<file path="src/rtl/cs_byte_packer_if.sv">
`default_nettype none
// ============================================================================
//  Module      : cs_byte_packer_if
//  Description : Byte-stream input and packed-block output bundle for the
//                checksum-stage byte packer.
//                master : upstream/consumer side (drives in_*, reads block)
//                slave  : packer side (reads in_*, drives block outputs)
//  Ports       : in_valid, in_byte[7:0], in_last      -> packer
//                data[WIDTH_DATA-1:0], out_valid,
//                out_last, out_nbytes[5:0]             <- packer
//  Revision    : 1.0  initial release
// ============================================================================
interface cs_byte_packer_if #(
    parameter int WIDTH_DATA = 128
);
    logic                  in_valid;
    logic [7:0]            in_byte;
    logic                  in_last;
    logic [WIDTH_DATA-1:0] data;
    logic                  out_valid;
    logic                  out_last;
    logic [5:0]            out_nbytes;

    modport master (
        output in_valid, in_byte, in_last,
        input  data, out_valid, out_last, out_nbytes
    );

    modport slave (
        input  in_valid, in_byte, in_last,
        output data, out_valid, out_last, out_nbytes
    );
endinterface

`default_nettype wire

</file>
<file path="src/rtl/cs_byte_packer.sv">
`default_nettype none
// ============================================================================
//  Module      : cs_byte_packer
//  Description : Packs a serial byte stream into WIDTH_DATA-bit blocks for the
//                checksum stage. The first byte of a block lands in the MSB
//                byte. A block is emitted when it fills or when a byte with
//                in_last arrives; a short final block is zero-padded.
//  Ports       : clk         rising-edge clock
//                rst_n       asynchronous active-low reset
//                bus.in_*    byte stream in (no backpressure)
//                bus.data    packed block, held until the next emit
//                bus.out_valid / out_last / out_nbytes  one-cycle emit pulse
//  Revision    : 1.0  initial release
// ============================================================================
module cs_byte_packer #(
    parameter int WIDTH_DATA = 128
) (
    input  wire logic        clk,
    input  wire logic        rst_n,
    cs_byte_packer_if.slave  bus
);

    localparam int         BYTES       = WIDTH_DATA / 8;
    localparam logic [5:0] c_last_slot = 6'(BYTES - 1);

    localparam logic [0:0] c_st_idle = 1'b0;
    localparam logic [0:0] c_st_fill = 1'b1;

    logic [0:0]            r_state;
    logic [5:0]            r_cnt;
    logic [WIDTH_DATA-1:0] r_shift;
    logic [WIDTH_DATA-1:0] r_data;
    logic                  r_out_valid;
    logic                  r_out_last;
    logic [5:0]            r_out_nbytes;

    logic [5:0]            w_slot;
    logic [WIDTH_DATA-1:0] w_ins;
    logic [WIDTH_DATA-1:0] w_blk;
    logic                  w_emit;

    // In IDLE the block is empty, so the incoming byte always goes to slot 0.
    assign w_slot = (r_state == c_st_idle) ? 6'd0 : r_cnt;

    // Place the incoming byte at its slot; slot 0 is the top byte.
    assign w_ins  = {bus.in_byte, {(WIDTH_DATA-8){1'b0}}} >> {w_slot, 3'b000};

    // The shift register is cleared on every emit, so slots past the current
    // one are already zero and OR-ing in the new byte yields the padded block.
    assign w_blk  = r_shift | w_ins;

    assign w_emit = bus.in_valid && (bus.in_last || (w_slot == c_last_slot));

    always_ff @(posedge clk or negedge rst_n) begin
        if (!rst_n) begin
            r_state      <= c_st_idle;
            r_cnt        <= 6'd0;
            r_shift      <= '0;
            r_data       <= '0;
            r_out_valid  <= 1'b0;
            r_out_last   <= 1'b0;
            r_out_nbytes <= 6'd0;
        end else begin
            r_out_valid  <= 1'b0;
            r_out_last   <= 1'b0;
            r_out_nbytes <= 6'd0;

            if (bus.in_valid) begin
                if (w_emit) begin
                    r_data       <= w_blk;
                    r_out_valid  <= 1'b1;
                    r_out_last   <= bus.in_last;
                    r_out_nbytes <= w_slot + 6'd1;
                    r_shift      <= '0;
                    r_cnt        <= 6'd0;
                    r_state      <= c_st_idle;
                end else begin
                    r_shift      <= w_blk;
                    r_cnt        <= w_slot + 6'd1;
                    r_state      <= c_st_fill;
                end
            end
        end
    end

    assign bus.data       = r_data;
    assign bus.out_valid  = r_out_valid;
    assign bus.out_last   = r_out_last;
    assign bus.out_nbytes = r_out_nbytes;

endmodule

`default_nettype wire

</file>
<file path="src/flat_wrapper.sv">
// flat-port wrapper written by rule: the top's interface ports become plain ports
module cs_byte_packer_flat 
#(
    parameter int WIDTH_DATA = 128
)
  (clk, rst_n, bus_in_valid, bus_in_byte, bus_in_last, bus_data, bus_out_valid, bus_out_last, bus_out_nbytes);
  cs_byte_packer_if #(.WIDTH_DATA(WIDTH_DATA)) bus_i ();
  input  wire logic clk;
  input  wire logic rst_n;
  input wire logic [$bits(bus_i.in_valid)-1:0] bus_in_valid;
  input wire logic [$bits(bus_i.in_byte)-1:0] bus_in_byte;
  input wire logic [$bits(bus_i.in_last)-1:0] bus_in_last;
  output wire logic [$bits(bus_i.data)-1:0] bus_data;
  output wire logic [$bits(bus_i.out_valid)-1:0] bus_out_valid;
  output wire logic [$bits(bus_i.out_last)-1:0] bus_out_last;
  output wire logic [$bits(bus_i.out_nbytes)-1:0] bus_out_nbytes;
  assign bus_i.in_valid = bus_in_valid;
  assign bus_i.in_byte = bus_in_byte;
  assign bus_i.in_last = bus_in_last;
  assign bus_data = bus_i.data;
  assign bus_out_valid = bus_i.out_valid;
  assign bus_out_last = bus_i.out_last;
  assign bus_out_nbytes = bus_i.out_nbytes;
  cs_byte_packer #(.WIDTH_DATA(WIDTH_DATA)) u_core (.clk(clk), .rst_n(rst_n), .bus(bus_i));
endmodule
</file>
<file path="config.mk">
export PLATFORM = ihp-sg13g2
export DESIGN_NAME = cs_byte_packer_flat
export DESIGN_NICKNAME = d
export VERILOG_FILES = /design/src/rtl/cs_byte_packer_if.sv /design/src/rtl/cs_byte_packer.sv /design/src/flat_wrapper.sv
export SDC_FILE = /design/constraint.sdc
export NUM_CORES = 1
export LEC_CHECK = 0
export BUFFER_PORTS_ARGS = -buffer_cell sg13g2_buf_2
export CAP_MARGIN = 10
export CORE_ASPECT_RATIO = 1.4
export CORE_MARGIN = 20
export CORE_UTILIZATION = 60
export DETAILED_ROUTE_END_ITERATION = 10
export PLACE_DENSITY = 0.95
export SLEW_MARGIN = 5
export SYNTH_ARGS = -nofsm -noshare
export SYNTH_HDL_FRONTEND = slang
export SYNTH_SLANG_ARGS = --single-unit
</file>
<file path="constraint.sdc">
create_clock -name clk -period 3.7 [get_ports clk]
set_clock_uncertainty 0.15 [all_clocks]
set_input_delay 0 -clock clk [delete_from_list [all_inputs] [get_ports clk]]
set_output_delay 0 -clock clk [all_outputs]
set_load 0.05 [all_outputs]
</file>
After elaboration in Yosys (flattened, before gate mapping). Index checks and enable logic that the tools add are counted.

Word-level logic and storage cells: 24. Input port bits: 12. Flip-flop bits (word level): 271. Output and inout bits: 136.

Bitwise logic cells: 1. Multiplexer cells: 10. Add/sub/neg operators: 1. Reduce and logical (&&, ||, !) cells: 3. Equal/unequal tests: 1. Shift operators: 1.

Operators with widths (count): $mux W128 (1); $or A128 B128 Y128 (1); $shr A128 B9 Y128 (1); $mux W6 (4); $add A6 B1 Y6 const B (1); $eq A6 B4 Y1 const B (1); $mux W1 (5); $reduce_and A2 Y1 (1); $logic_and A1 B1 Y1 (1); $logic_or A1 B1 Y1 (1).

Logic depth before layout (Yosys ltp). Gate-level depths: netlist of the first run.

Depth in word-level cells: 6. Depth in mapped cells: 11. Gate-level depth less buffers: 5.

Worst setup path before layout of the first run. OpenSTA, ideal clock, no wires.

Path kind: reg-to-reg. Start point: reg u_core.r_cnt[4]. End point: reg u_core.r_data[0] (netlist: u_core.bus.data[0]). Data required time: 3.427 ns. Setup slack: 2.160 ns. Setup time: 0.123 ns. Clock period less this slack: 1.540 ns. Stages on the path, launching flop included: 12. Path buffers: 6. Arrival: 1.266 ns. Cell sequence: dfrbpq_1 > buf_8 > nand3b_1 > buf_4 > nor4_2 > buf_8 > o21ai_1 > buf_8 > inv_16 > buf_16 > buf_16 > mux2_1.

Cells in the longest elaborated chain, start to end: 5. Elaborated cells between the ends (all ways): 7. Those cells by class: 1 x eq/ne; 1 x shift; 1 x mux; 1 x bitwise; 3 x reduce/logical.

Ends and longest elaborated chain: from (decl) (line cs_byte_packer.sv:30) `logic [5:0] r_cnt;`; from (signal assigned) (line cs_byte_packer.sv:79) `r_cnt <= w_slot + 6'd1;`; $mux W6 * (line cs_byte_packer.sv:43) `assign w_slot = (r_state == c_st_idle) ? 6'd0 : r_cnt;`; parallel branches: the longest is 4 deep, another holds $shr A128 B9 Y128; to (signal assigned) (line cs_byte_packer.sv:70) `r_data <= w_blk;`; to (decl) (line cs_byte_packer.sv:32) `logic [WIDTH_DATA-1:0] r_data;`.

Every way passes the cells marked *. A chain may end at the register's enable or synchronous reset.

Final worst setup path of the first run.
Start point: reg u_core.r_cnt[4]. End point: reg u_core.r_data[123] (netlist: u_core.bus.data[123]).

Same word-level chain as after synthesis.

==> metrics.txt, run 1 <==
worst path cell trace nand3b_1, nor4_2, o21ai_1, inv_16, buf_1, buf_1, buf_1, buf_1, mux2_1; Slew @ Worst Pin roughly 0.73 ns; Core ar. 36,080 um2; Fmax achieved a little under 400 MHz; outcome complete, no violations; largest net degree at the start of global routing 9; synth top area cells dfrbpq_1 (60%), mux2_1 (11%), a21o_1 (7.5%); Reg area roughly 13,000 um2; register share of total power 0.577; Setup WS post-layout around 1.1 ns; Skew-Pair Late Insertion Delay just over 0.3 ns; sequential share of the synthesized area 0.6019; xor and xnor area share after synthesis 0.002632; post-synth top area cell dfrbpq_1; logic gate share of total power 0.055; Pre-Repair DR Iteration Count 5; # rows 59; Sw Share 0.1632; gr usage total 0.1088; RD Place Congestion 0.5312; diodes inserted 0; IO Port Bufs about 150; reg2reg path depth 9; Switch Pwr roughly 1.2 mW; area of the multi-input gates 7190 um2; Final Hold Vio Count 0; top-area cell type share of the netlist area 0.6019; Area Growth Syn to Fin 13.65%; largest family of logic cells by synthesized area compound AO/OA/AOI/OAI gates; CTS sink cnt 271; mux contribution to synthesized area 0.1053; mean post-synth cell area roughly 22 um2; initial antenna violation count 0; Post-Synthesis Cells 983; PwrDens around 280 nW/um2; CTS Buf Count 43; width of the die just over 200 um; synthesized cell area ~22,000 um2; first-pass GRT wire length ~67,000 um; # Taps 0; max_cap viols 0; proportion of layout cells with a drive suffix above 1 0.1737; Critical-path top delay cell nand3b_1; Clock Pin Slew Worst Setup and Hold Paths around 0.030 ns; hold endpoint u_core.r_shift[0]$_DFFE_PN0P_; post-synth cell types 29; vias in the first global route ~8,500; post-synthesis simple-gate area fraction 0.08802; Clk network pwr share 0.368; Setup TNS 0 ns; Static Leakage roughly 910 nW; Critical Path Stages 9; Worst Path Arrival 2.60 ns; startpoint types flip-flop; hold depth 1; total vias in the final route 8,735; io pins 148; Residual DRC 0; Max VDD drop roughly 2.4 mV; commonest cells after routing, fill and taps aside dfrbpq_1 (271), buf_2 (148), buf_1 (134), a21o_1 (130), mux2_1 (128); relative slew slack 0.7083; DIE AREA 53,920 um2; Final nets ~1,200; Synth Warn # 1; crit-path max FO 8; Top delay family on crit path buffers and inverters; clk buf depth 3; Int Power roughly 6 mW; worst r2r src u_core.r_cnt[4]$_DFFE_PN0P_; Initial Util 0.6114; minimum clock period 2.568 ns; grt ovf 0; most frequent cell on the critical path buf_1; reg2reg setup slack roughly 1.1 ns; Synth Net Count ~1,000; Setup Crit Path Kind flip-flop to flip-flop; H-Tree Depth 3; hold wc startpoint u_core.r_shift[0]$_DFFE_PN0P_; Setup crit end kind flip-flop; dpl ws ~1.2 ns; Compound-Gate Fraction of Synth Area 0.1301; WL final about 45,000 um; drt wl/cell roughly 36 um; Setup-failing EPs final 0; Starting DRT DRC Count roughly 740; CTS tree built; clock root cell buf_8; CP bufs+invs 5; DP HPWL about 32,000 um; DIE HEIGHT 266.9 um; CTS resizes 0; fillcell total between 1,000 and 1,500; CP required between 3 and 4 ns; via/cell ratio 7.090; final period utilization 0.6940; Hold Crit Class flip-flop to flip-flop; commonest non-fill, non-tap cell in the layout dfrbpq_1; RSZ-0062 raised after global routing false; max-fanout violation count 0; CP max stage delay roughly 0.44 ns; Final Max Tran Viols 0; synthesis-stage register bit count about 270; worst reg2reg endpoint u_core.bus.data[123]$_DFFE_PN0P_; DRT antenna net count 0
worst max-delay path by stage:
stage,start,endpoint,slack (ns)
after floorplan,u_core.r_cnt[4]$_DFFE_PN0P_,u_core.bus.data[0]$_DFFE_PN0P_,2.16
after global placement,u_core.r_cnt[4]$_DFFE_PN0P_,u_core.bus.data[126]$_DFFE_PN0P_,1.29
after detailed placement,u_core.r_cnt[4]$_DFFE_PN0P_,u_core.bus.data[127]$_DFFE_PN0P_,1.20
after CTS,u_core.r_cnt[4]$_DFFE_PN0P_,u_core.bus.data[127]$_DFFE_PN0P_,1.17
after global routing,u_core.r_state$_DFFE_PN0P_,u_core.bus.data[123]$_DFFE_PN0P_,0.96
final,u_core.r_cnt[4]$_DFFE_PN0P_,u_core.bus.data[123]$_DFFE_PN0P_,1.13
layout make-up:
class,count,area share
Timing Repair Buffer,293,0.09953
Inverter,8,0.002895
Multi-Input combinational cell,610,0.2869
Sequential cell,271,0.5296
Clock buffer,49,0.08085
Clock inverter,1,0.0002172
cell families after synthesis:
kind of cell | after synthesis
multiplexers | 128
buffers and inverters | 102
AO/OA/AOI/OAI | 264
XOR/XNOR | 4
AND/OR/NAND/NOR | 214
flip-flops | 271
metal layers:
| metal | track usage | up-vias | wire length, um |
|---|---|---|---|
| Metal5 | 0 | - | 35 |
| Metal4 | 0.002680 | 6 | 2708 |
| Metal3 | 0.1472 | 393 | 17650 |
| Metal2 | 0.3038 | 4228 | 24470 |
| Metal1 | - | 4108 | - |
stage by stage:
stage	area (um2)	hold WS, ns	instances	total power, mW	util
2_1_floorplan	22060	-0.05299	983	4.400	-
3_3_place_gp	22850	0.04461	1171	4.490	0.6335
3_5_place_dp	22850	0.04833	1171	4.501	0.6335
4_1_cts	25070	0.1240	1232	7.087	0.6948
5_1_grt	25070	0.1228	1232	7.218	0.6948
6_report	25070	0.1232	1232	7.095	0.6948
synthesized netlist by cell type:
library cell / n
nand2_1: 8
nand3_1: 1
xnor2_1: 4
nand4_1: 2
nor4_1: 1
inv_1: 7
nor3_2: 8
buf_4: 11
nor2_1: 121
and2_1: 27
nand2b_1: 7
buf_16: 14
and3_1: 20
buf_8: 13
nand3b_1: 2
dfrbpq_1: 271
a22oi_1: 1
inv_16: 1
or2_1: 2
mux2_1: 128
nor4_2: 7
a21oi_1: 124
buf_1: 51
o21ai_1: 9
nor3_1: 6
buf_2: 5
a21o_1: 130
nor2b_1: 1
nand2_2: 1
flip-flops by register name (all words and copies together), names as in the netlist:
register	flops
u_core.bus.data	128
u_core.r_shift	128
u_core.bus.out_nbytes	6
u_core.r_cnt	6
u_core.bus.out_last	1
u_core.bus.out_valid	1
u_core.r_state	1
power groups by stage:
stage,Clock (mW),Combinational (mW),Sequential [mW]
floorplan,0,0.203,4.20
global placement,0,0.367,4.12
detailed placement,0,0.375,4.13
CTS,2.60,0.389,4.10
global route,2.70,0.413,4.10
finish,2.61,0.390,4.10
repair_timing:
action,4_1_cts,5_1_grt
setup buffers,0,0
hold buffers,11,0
endpoints found under the hold margin,52,0
(Power assumes the default switching activity.)
==> run 2: changes to the inputs <==
--- a/config.mk
+++ b/config.mk
@@ -9,9 +9,9 @@
 export CAP_MARGIN = 10
 export CORE_ASPECT_RATIO = 1.4
 export CORE_MARGIN = 20
-export CORE_UTILIZATION = 60
+export CORE_UTILIZATION = 52
 export DETAILED_ROUTE_END_ITERATION = 10
-export PLACE_DENSITY = 0.95
+export PLACE_DENSITY = 0.89
 export SLEW_MARGIN = 5
 export SYNTH_ARGS = -nofsm -noshare
 export SYNTH_HDL_FRONTEND = slang
==> constraint.sdc (replaced) <==
create_clock -name clk -period 2.05 [get_ports clk]
set_clock_uncertainty 0.15 [all_clocks]
set_input_delay 0 -clock clk [delete_from_list [all_inputs] [get_ports clk]]
set_output_delay 0 -clock clk [all_outputs]
set_load 0.05 [all_outputs]
==> run 2 against run 1 <==
Effect of this change: maximum frequency rose by 35%; critical path depth shrank 1; largest power group unchanged; largest cell class unchanged; global-route usage down 1.4 points; sequential cell count unchanged; routed wire length shrank 3.6%; clock power is 80% higher.
==> metrics.txt, run 2 (synthesized netlist as in run 1, its figures left out) <==
gr usage total 0.09441 (-0.01439); Switch Pwr 2.060 mW (+78%); Critical-path top delay cell o21ai_1; Fmax achieved 526.7 MHz (+35%); Final Hold Vio Count 0 (unchanged); RD Place Congestion 0.5147 (-3.1%); DIE AREA 60,720 um2 (+13%); CP bufs+invs 4 (-1); max_cap viols 0 (unchanged); CP max stage delay 0.30 ns (-0.14 ns); CTS tree built; via/cell ratio 6.718 (-5.3%); # Taps 0 (unchanged); commonest cells after routing, fill and taps aside dfrbpq_1 (271), buf_2 (158), buf_1 (134), a21o_1 (130), mux2_1 (128); grt ovf 0 (unchanged); Metal3 WL 17,130 um (-2.9%); DRT antenna net count 0 (unchanged); relative slew slack 0.8048 (+0.09652); proportion of layout cells with a drive suffix above 1 0.1817 (+0.007971); Core ar. 41,380 um2 (+15%); Max VDD drop 10.57 mV (+340%); Initial Util 0.5330 (-0.07836); CTS Buf Count 43 (unchanged); wire length on Metal2 24,030 um (-1.8%); CP required 2.08 ns (-1.65 ns); PwrDens 507.3 nW/um2 (+79%); commonest non-fill, non-tap cell in the layout dfrbpq_1; Pre-Repair DR Iteration Count 5 (unchanged); Slew @ Worst Pin 0.4894 ns (-0.2420 ns); DIE HEIGHT 283.7 um (+6.3%); Top delay family on crit path buffers and inverters; final period utilization 0.9261 (+0.2321); design area 25,190 um2 (+0.51%); register share of total power 0.578 (about the same); DP HPWL 32,710 um (+3.0%); largest net degree at the start of global routing 9 (unchanged); Setup-failing EPs final 0 (unchanged); Setup WS post-layout 0.1515 ns (-0.9807 ns); Area Growth Syn to Fin 14.23%; setup bufs post-CTS 0 (unchanged); Int Power 10.72 mW (+81%); Static Leakage 1213 nW (+34%); CTS resizes 0 (unchanged); Hold Crit Class flip-flop to flip-flop; Starting DRT DRC Count 592 (-20%); io pins 148 (unchanged); logic gate share of total power 0.056 (about the same); Setup TNS 0 ns (unchanged); Worst Path Arrival 1.93 ns (-0.67 ns); first-pass GRT wire length 64,860 um (-3.5%); Final nets 1,251 (+0.97%); vias in the first global route 8,524 (-0.11%); Skew-Pair Late Insertion Delay 0.31 ns (about the same); crit-path max FO 8 (unchanged); H-Tree Depth 3 (unchanged); Clk network pwr share 0.367 (about the same); Reg area 13,280 um2 (unchanged); dpl ws 0.1987 ns (-1.005 ns); outcome complete, no violations; fillcell total 1,907 (+35%); Clock Pin Slew Worst Setup and Hold Paths 0.03 ns (about the same); Residual DRC 0 (unchanged); CTS sink cnt 271 (unchanged); area of the multi-input gates 7190 um2 (unchanged); drt wl/cell 34.75 um (-4.6%); worst path cell trace nand2_2, nor4_2, o21ai_1, inv_16, buf_2, buf_1, buf_1, nor2_1; IO Port Bufs 147 (unchanged); total vias in the final route 8,357 (-4.3%); diodes inserted 0 (unchanged); clk buf depth 3 (unchanged); WL final 43,230 um (-3.6%); RSZ-0062 raised after global routing false; startpoint types flip-flop; Sw Share 0.1611 (-0.002012); max-fanout violation count 0 (unchanged); minimum clock period 1.899 ns (-0.6693 ns); Cell Area, Placed 22,980 um2 (+0.56%); hold buffers post-CTS 11 (unchanged); initial antenna violation count 0 (unchanged); clock root cell buf_8; most frequent cell on the critical path buf_1; Metal4 routed WL 2063 um (-24%); width of the die 214.1 um (+5.9%); Setup crit end kind flip-flop; Final Max Tran Viols 0 (unchanged); # rows 63 (+6.8%); Setup Crit Path Kind flip-flop to flip-flop
## run 2: power by group through the flow
stage | Combinational (mW) | Sequential [mW] | Clock, mW
floorplan | 0.367 | 7.57 | 0
global placement | 0.681 | 7.44 | 0
detailed placement | 0.693 | 7.44 | 0
CTS | 0.713 | 7.39 | 4.70
global route | 0.761 | 7.39 | 4.87
finish | 0.710 | 7.39 | 4.69
## run 2: path summary, 6_finish.rpt
path / cells after the start / start / end / slack (ns)
min in group asynchronous: 3 / rst_n / u_core.r_shift[104]$_DFFE_PN0P_ / 0.34
max in group asynchronous: 5 / rst_n / u_core.r_shift[60]$_DFFE_PN0P_ / 0.85
worst min register to register: 1 / u_core.r_shift[0]$_DFFE_PN0P_ / u_core.r_shift[0]$_DFFE_PN0P_ / 0.12
worst max register to register: 8 / u_core.r_cnt[1]$_DFFE_PN0P_ / u_core.r_shift[72]$_DFFE_PN0P_ / 0.15
worst min-delay path: 1 / u_core.r_shift[0]$_DFFE_PN0P_ / u_core.r_shift[0]$_DFFE_PN0P_ / 0.12
worst max-delay path: 8 / u_core.r_cnt[1]$_DFFE_PN0P_ / u_core.r_shift[72]$_DFFE_PN0P_ / 0.15
## run 2: worst reg2reg max path: cells and delay by family, from the launching register on
family / cells / stage delay [ns]
DFF: 1 / 0.26
and+or+nand+nor: 3 / 0.48
AOI/OAI and AO/OA: 1 / 0.30
buffers and inverters: 4 / 0.58
## run 2: stage by stage
step                utilization  power [mW]  std cells  hold slack, ns
floorplan                     -       7.941        983        -0.05299
global placement         0.5554       8.120       1183         0.06545
detailed placement       0.5554       8.138       1183         0.06445
CTS                      0.6089       12.80       1244          0.1223
global route             0.6089       13.03       1244          0.1332
finish                   0.6089       12.78       1244          0.1222
## run 2: layer usage
metal / up-vias / track usage / share of wire
Metal1: 4134 / - / -
Metal3: 290 / 0.1301 / 0.40
Metal5: - / 0 / 0
Metal2: 3933 / 0.2572 / 0.56
Metal4: 0 / 0.004034 / 0.048
## run 2: final cells by class
type	count	share of cell area
Sequential cell	271	0.5269
Multi-Input combinational cell	610	0.2854
Timing Repair Buffer	305	0.1041
Clock buffer	49	0.08044
Inverter	8	0.002881
Clock inverter	1	0.0002160
==> run 3: changes to the inputs <==
--- a/config.mk
+++ b/config.mk
@@ -7,9 +7,11 @@
 export LEC_CHECK = 0
 export BUFFER_PORTS_ARGS = -buffer_cell sg13g2_buf_2
 export CAP_MARGIN = 10
+export CELL_PAD_IN_SITES_DETAIL_PLACEMENT = 2
+export CELL_PAD_IN_SITES_GLOBAL_PLACEMENT = 2
 export CORE_ASPECT_RATIO = 1.4
 export CORE_MARGIN = 20
-export CORE_UTILIZATION = 52
+export CORE_UTILIZATION = 38
 export DETAILED_ROUTE_END_ITERATION = 10
 export PLACE_DENSITY = 0.89
 export SLEW_MARGIN = 5
==> run 3 against run 2 <==
Effect of this change: sequential power barely moved; cell count rose by 0.72%; sequential share of layout area fell by 0.57 points; critical endpoint is now u_core.bus.data[114]$_DFFE_PN0P_; clock-buffer cell count did not move; final area rose by 1.1%; hold slack got worse by 0.048 ns; worst setup slack got worse by 0.022 ns; critical path depth did not move; die area rose by 30%; first-iteration DRC count fell by 21%.
==> metrics.txt, run 3 (synthesized netlist as in run 1, its figures left out) <==
DRT antenna net count 0 (unchanged); Critical-path top delay cell o21ai_1; # Taps 0 (unchanged); proportion of layout cells with a drive suffix above 1 0.1804 (-0.001305); CTS tree built; WL final 52,600 um (+22%); Residual DRC 0 (unchanged); largest net degree at the start of global routing 9 (unchanged); CP max stage delay 0.30 ns (about the same); dpl ws 0.1539 ns (-0.04479 ns); Starting DRT DRC Count 469 (-21%); Setup Crit Path Kind flip-flop to flip-flop; clk buf depth 3 (unchanged); reg2reg path depth 8 (unchanged); Core ar. 56,790 um2 (+37%); Reg area 13,280 um2 (unchanged); IO Port Bufs 147 (unchanged); H-Tree Depth 3 (unchanged); clock root cell buf_16; Skew-Pair Late Insertion Delay 0.27 ns (-0.04 ns); final period utilization 0.9371 (+0.01097); startpoint types flip-flop; minimum clock period 1.921 ns (+0.02249 ns); total vias in the final route 8,417 (+0.72%); max_cap viols 0 (unchanged); diodes inserted 0 (unchanged); area of the multi-input gates 7190 um2 (unchanged); max-fanout violation count 0 (unchanged); Area Growth Syn to Fin 15.49%; crit-path max FO 8 (unchanged); via/cell ratio 6.717 (about the same); Hold Crit Class input pin to asynchronous set/reset pin; Final nets 1,260 (+0.72%); drt wl/cell 41.98 um (+21%); Core Util, Final 0.4485 (-0.1604); CTS Buf Count 43 (unchanged); worst path cell trace nand3b_1, nor4_2, o21ai_1, inv_16, buf_8, buf_4, buf_1, mux2_1; placed cells 1,193 (+0.85%); Non-Filler Instances 1,253 (+0.72%); Slew @ Worst Pin 0.5070 ns (+0.01758 ns); grt ovf 0 (unchanged); outcome complete, no violations; io pins 148 (unchanged); initial antenna violation count 0 (unchanged); Setup-failing EPs final 0 (unchanged); CTS resizes 0 (unchanged); commonest non-fill, non-tap cell in the layout dfrbpq_1; Setup WS post-layout 0.1290 ns (-0.02249 ns); width of the die 243.6 um (+14%); # rows 74 (+17%); relative slew slack 0.7978 (-0.007012); RD Place Congestion 0.5055 (-1.8%); Critical Path Stages 8 (unchanged); Setup TNS 0 ns (unchanged); reg2reg setup slack 0.13 ns (-0.02 ns); DIE AREA 79,190 um2 (+30%); RSZ-0062 raised after global routing false; fillcell total 3,400 (+78%); Fmax achieved 520.6 MHz (-1.2%); Pre-Repair DR Iteration Count 4 (-1); commonest cells after routing, fill and taps aside dfrbpq_1 (271), buf_2 (155), buf_1 (144), a21o_1 (130), mux2_1 (128); CP bufs+invs 4 (unchanged); Top delay family on crit path buffers and inverters; gr usage total 0.08758 (-0.006828); CP required 2.04 ns (-0.04 ns); Clock Pin Slew Worst Setup and Hold Paths 0.03 ns (about the same); Setup crit end kind flip-flop; Final Max Tran Viols 0 (unchanged); first-pass GRT wire length 77,840 um (+20%); Final Total Pwr 13.28 mW (+3.9%); DP HPWL 37,870 um (+16%); Worst Path Arrival 1.92 ns (about the same); PwrDens 521.4 nW/um2 (+2.8%); Final Hold Vio Count 0 (unchanged); vias in the first global route 9,338 (+9.5%); DIE HEIGHT 325.1 um (+15%); worst reg2reg endpoint u_core.bus.data[114]$_DFFE_PN0P_; Initial Util 0.3883 (-0.1447); CTS sink cnt 271 (unchanged); worst r2r src u_core.r_cnt[4]$_DFFE_PN0P_; Max VDD drop 6.103 mV (-42%); Static Leakage 2123 nW (+75%)
## run 3: worst max path at each step
stage	start	to	slack (ns)
finish	u_core.r_cnt[4]$_DFFE_PN0P_	u_core.bus.data[114]$_DFFE_PN0P_	0.13
global route	u_core.r_state$_DFFE_PN0P_	u_core.bus.data[7]$_DFFE_PN0P_	0.04
CTS	u_core.r_cnt[4]$_DFFE_PN0P_	u_core.bus.data[7]$_DFFE_PN0P_	0.13
detailed placement	u_core.r_state$_DFFE_PN0P_	u_core.bus.data[7]$_DFFE_PN0P_	0.15
global placement	u_core.r_cnt[4]$_DFFE_PN0P_	u_core.bus.data[1]$_DFFE_PN0P_	0.28
floorplan	u_core.r_cnt[4]$_DFFE_PN0P_	u_core.bus.data[0]$_DFFE_PN0P_	0.51
## run 3: timing repair
item	4_1_cts	5_1_grt
setup buffers	0	0
hold endpoints to repair	17	0
endpoints found under the setup margin	0	0
hold buffers	10	0
## run 3: report_power, final
part	switching (mW)	internal, mW
clock network	1.66	3.47
registers	0.0577	7.34
logic	0.502	0.244
total	2.22	11.1
## run 3: stage by stage
step / hold slack (ns) / cell area [um2]
2_1_floorplan: -0.05299 / 22060
3_3_place_gp: 0.06605 / 23080
3_5_place_dp: 0.07122 / 23080
4_1_cts: 0.05798 / 25470
5_1_grt: 0.06604 / 25470
6_report: 0.07432 / 25470
## run 3: final cells by class
class | count | share of cell area
clock buffer | 49 | 0.08726
clock inverter | 1 | 0.0002137
inverter | 8 | 0.002849
multi-input combinational | 610 | 0.2823
sequential | 271 | 0.5212
timing repair buffer | 314 | 0.1062
## run 3: layer usage
metal	vias to the layer above	GRT usage	share of wire	wire length (um)
Metal4	2	0.002326	0.023	1231
Metal2	4129	0.2400	0.59	30780
Metal1	4153	-	-	-
Metal5	-	0	0.00011	6
Metal3	133	0.1198	0.39	20580
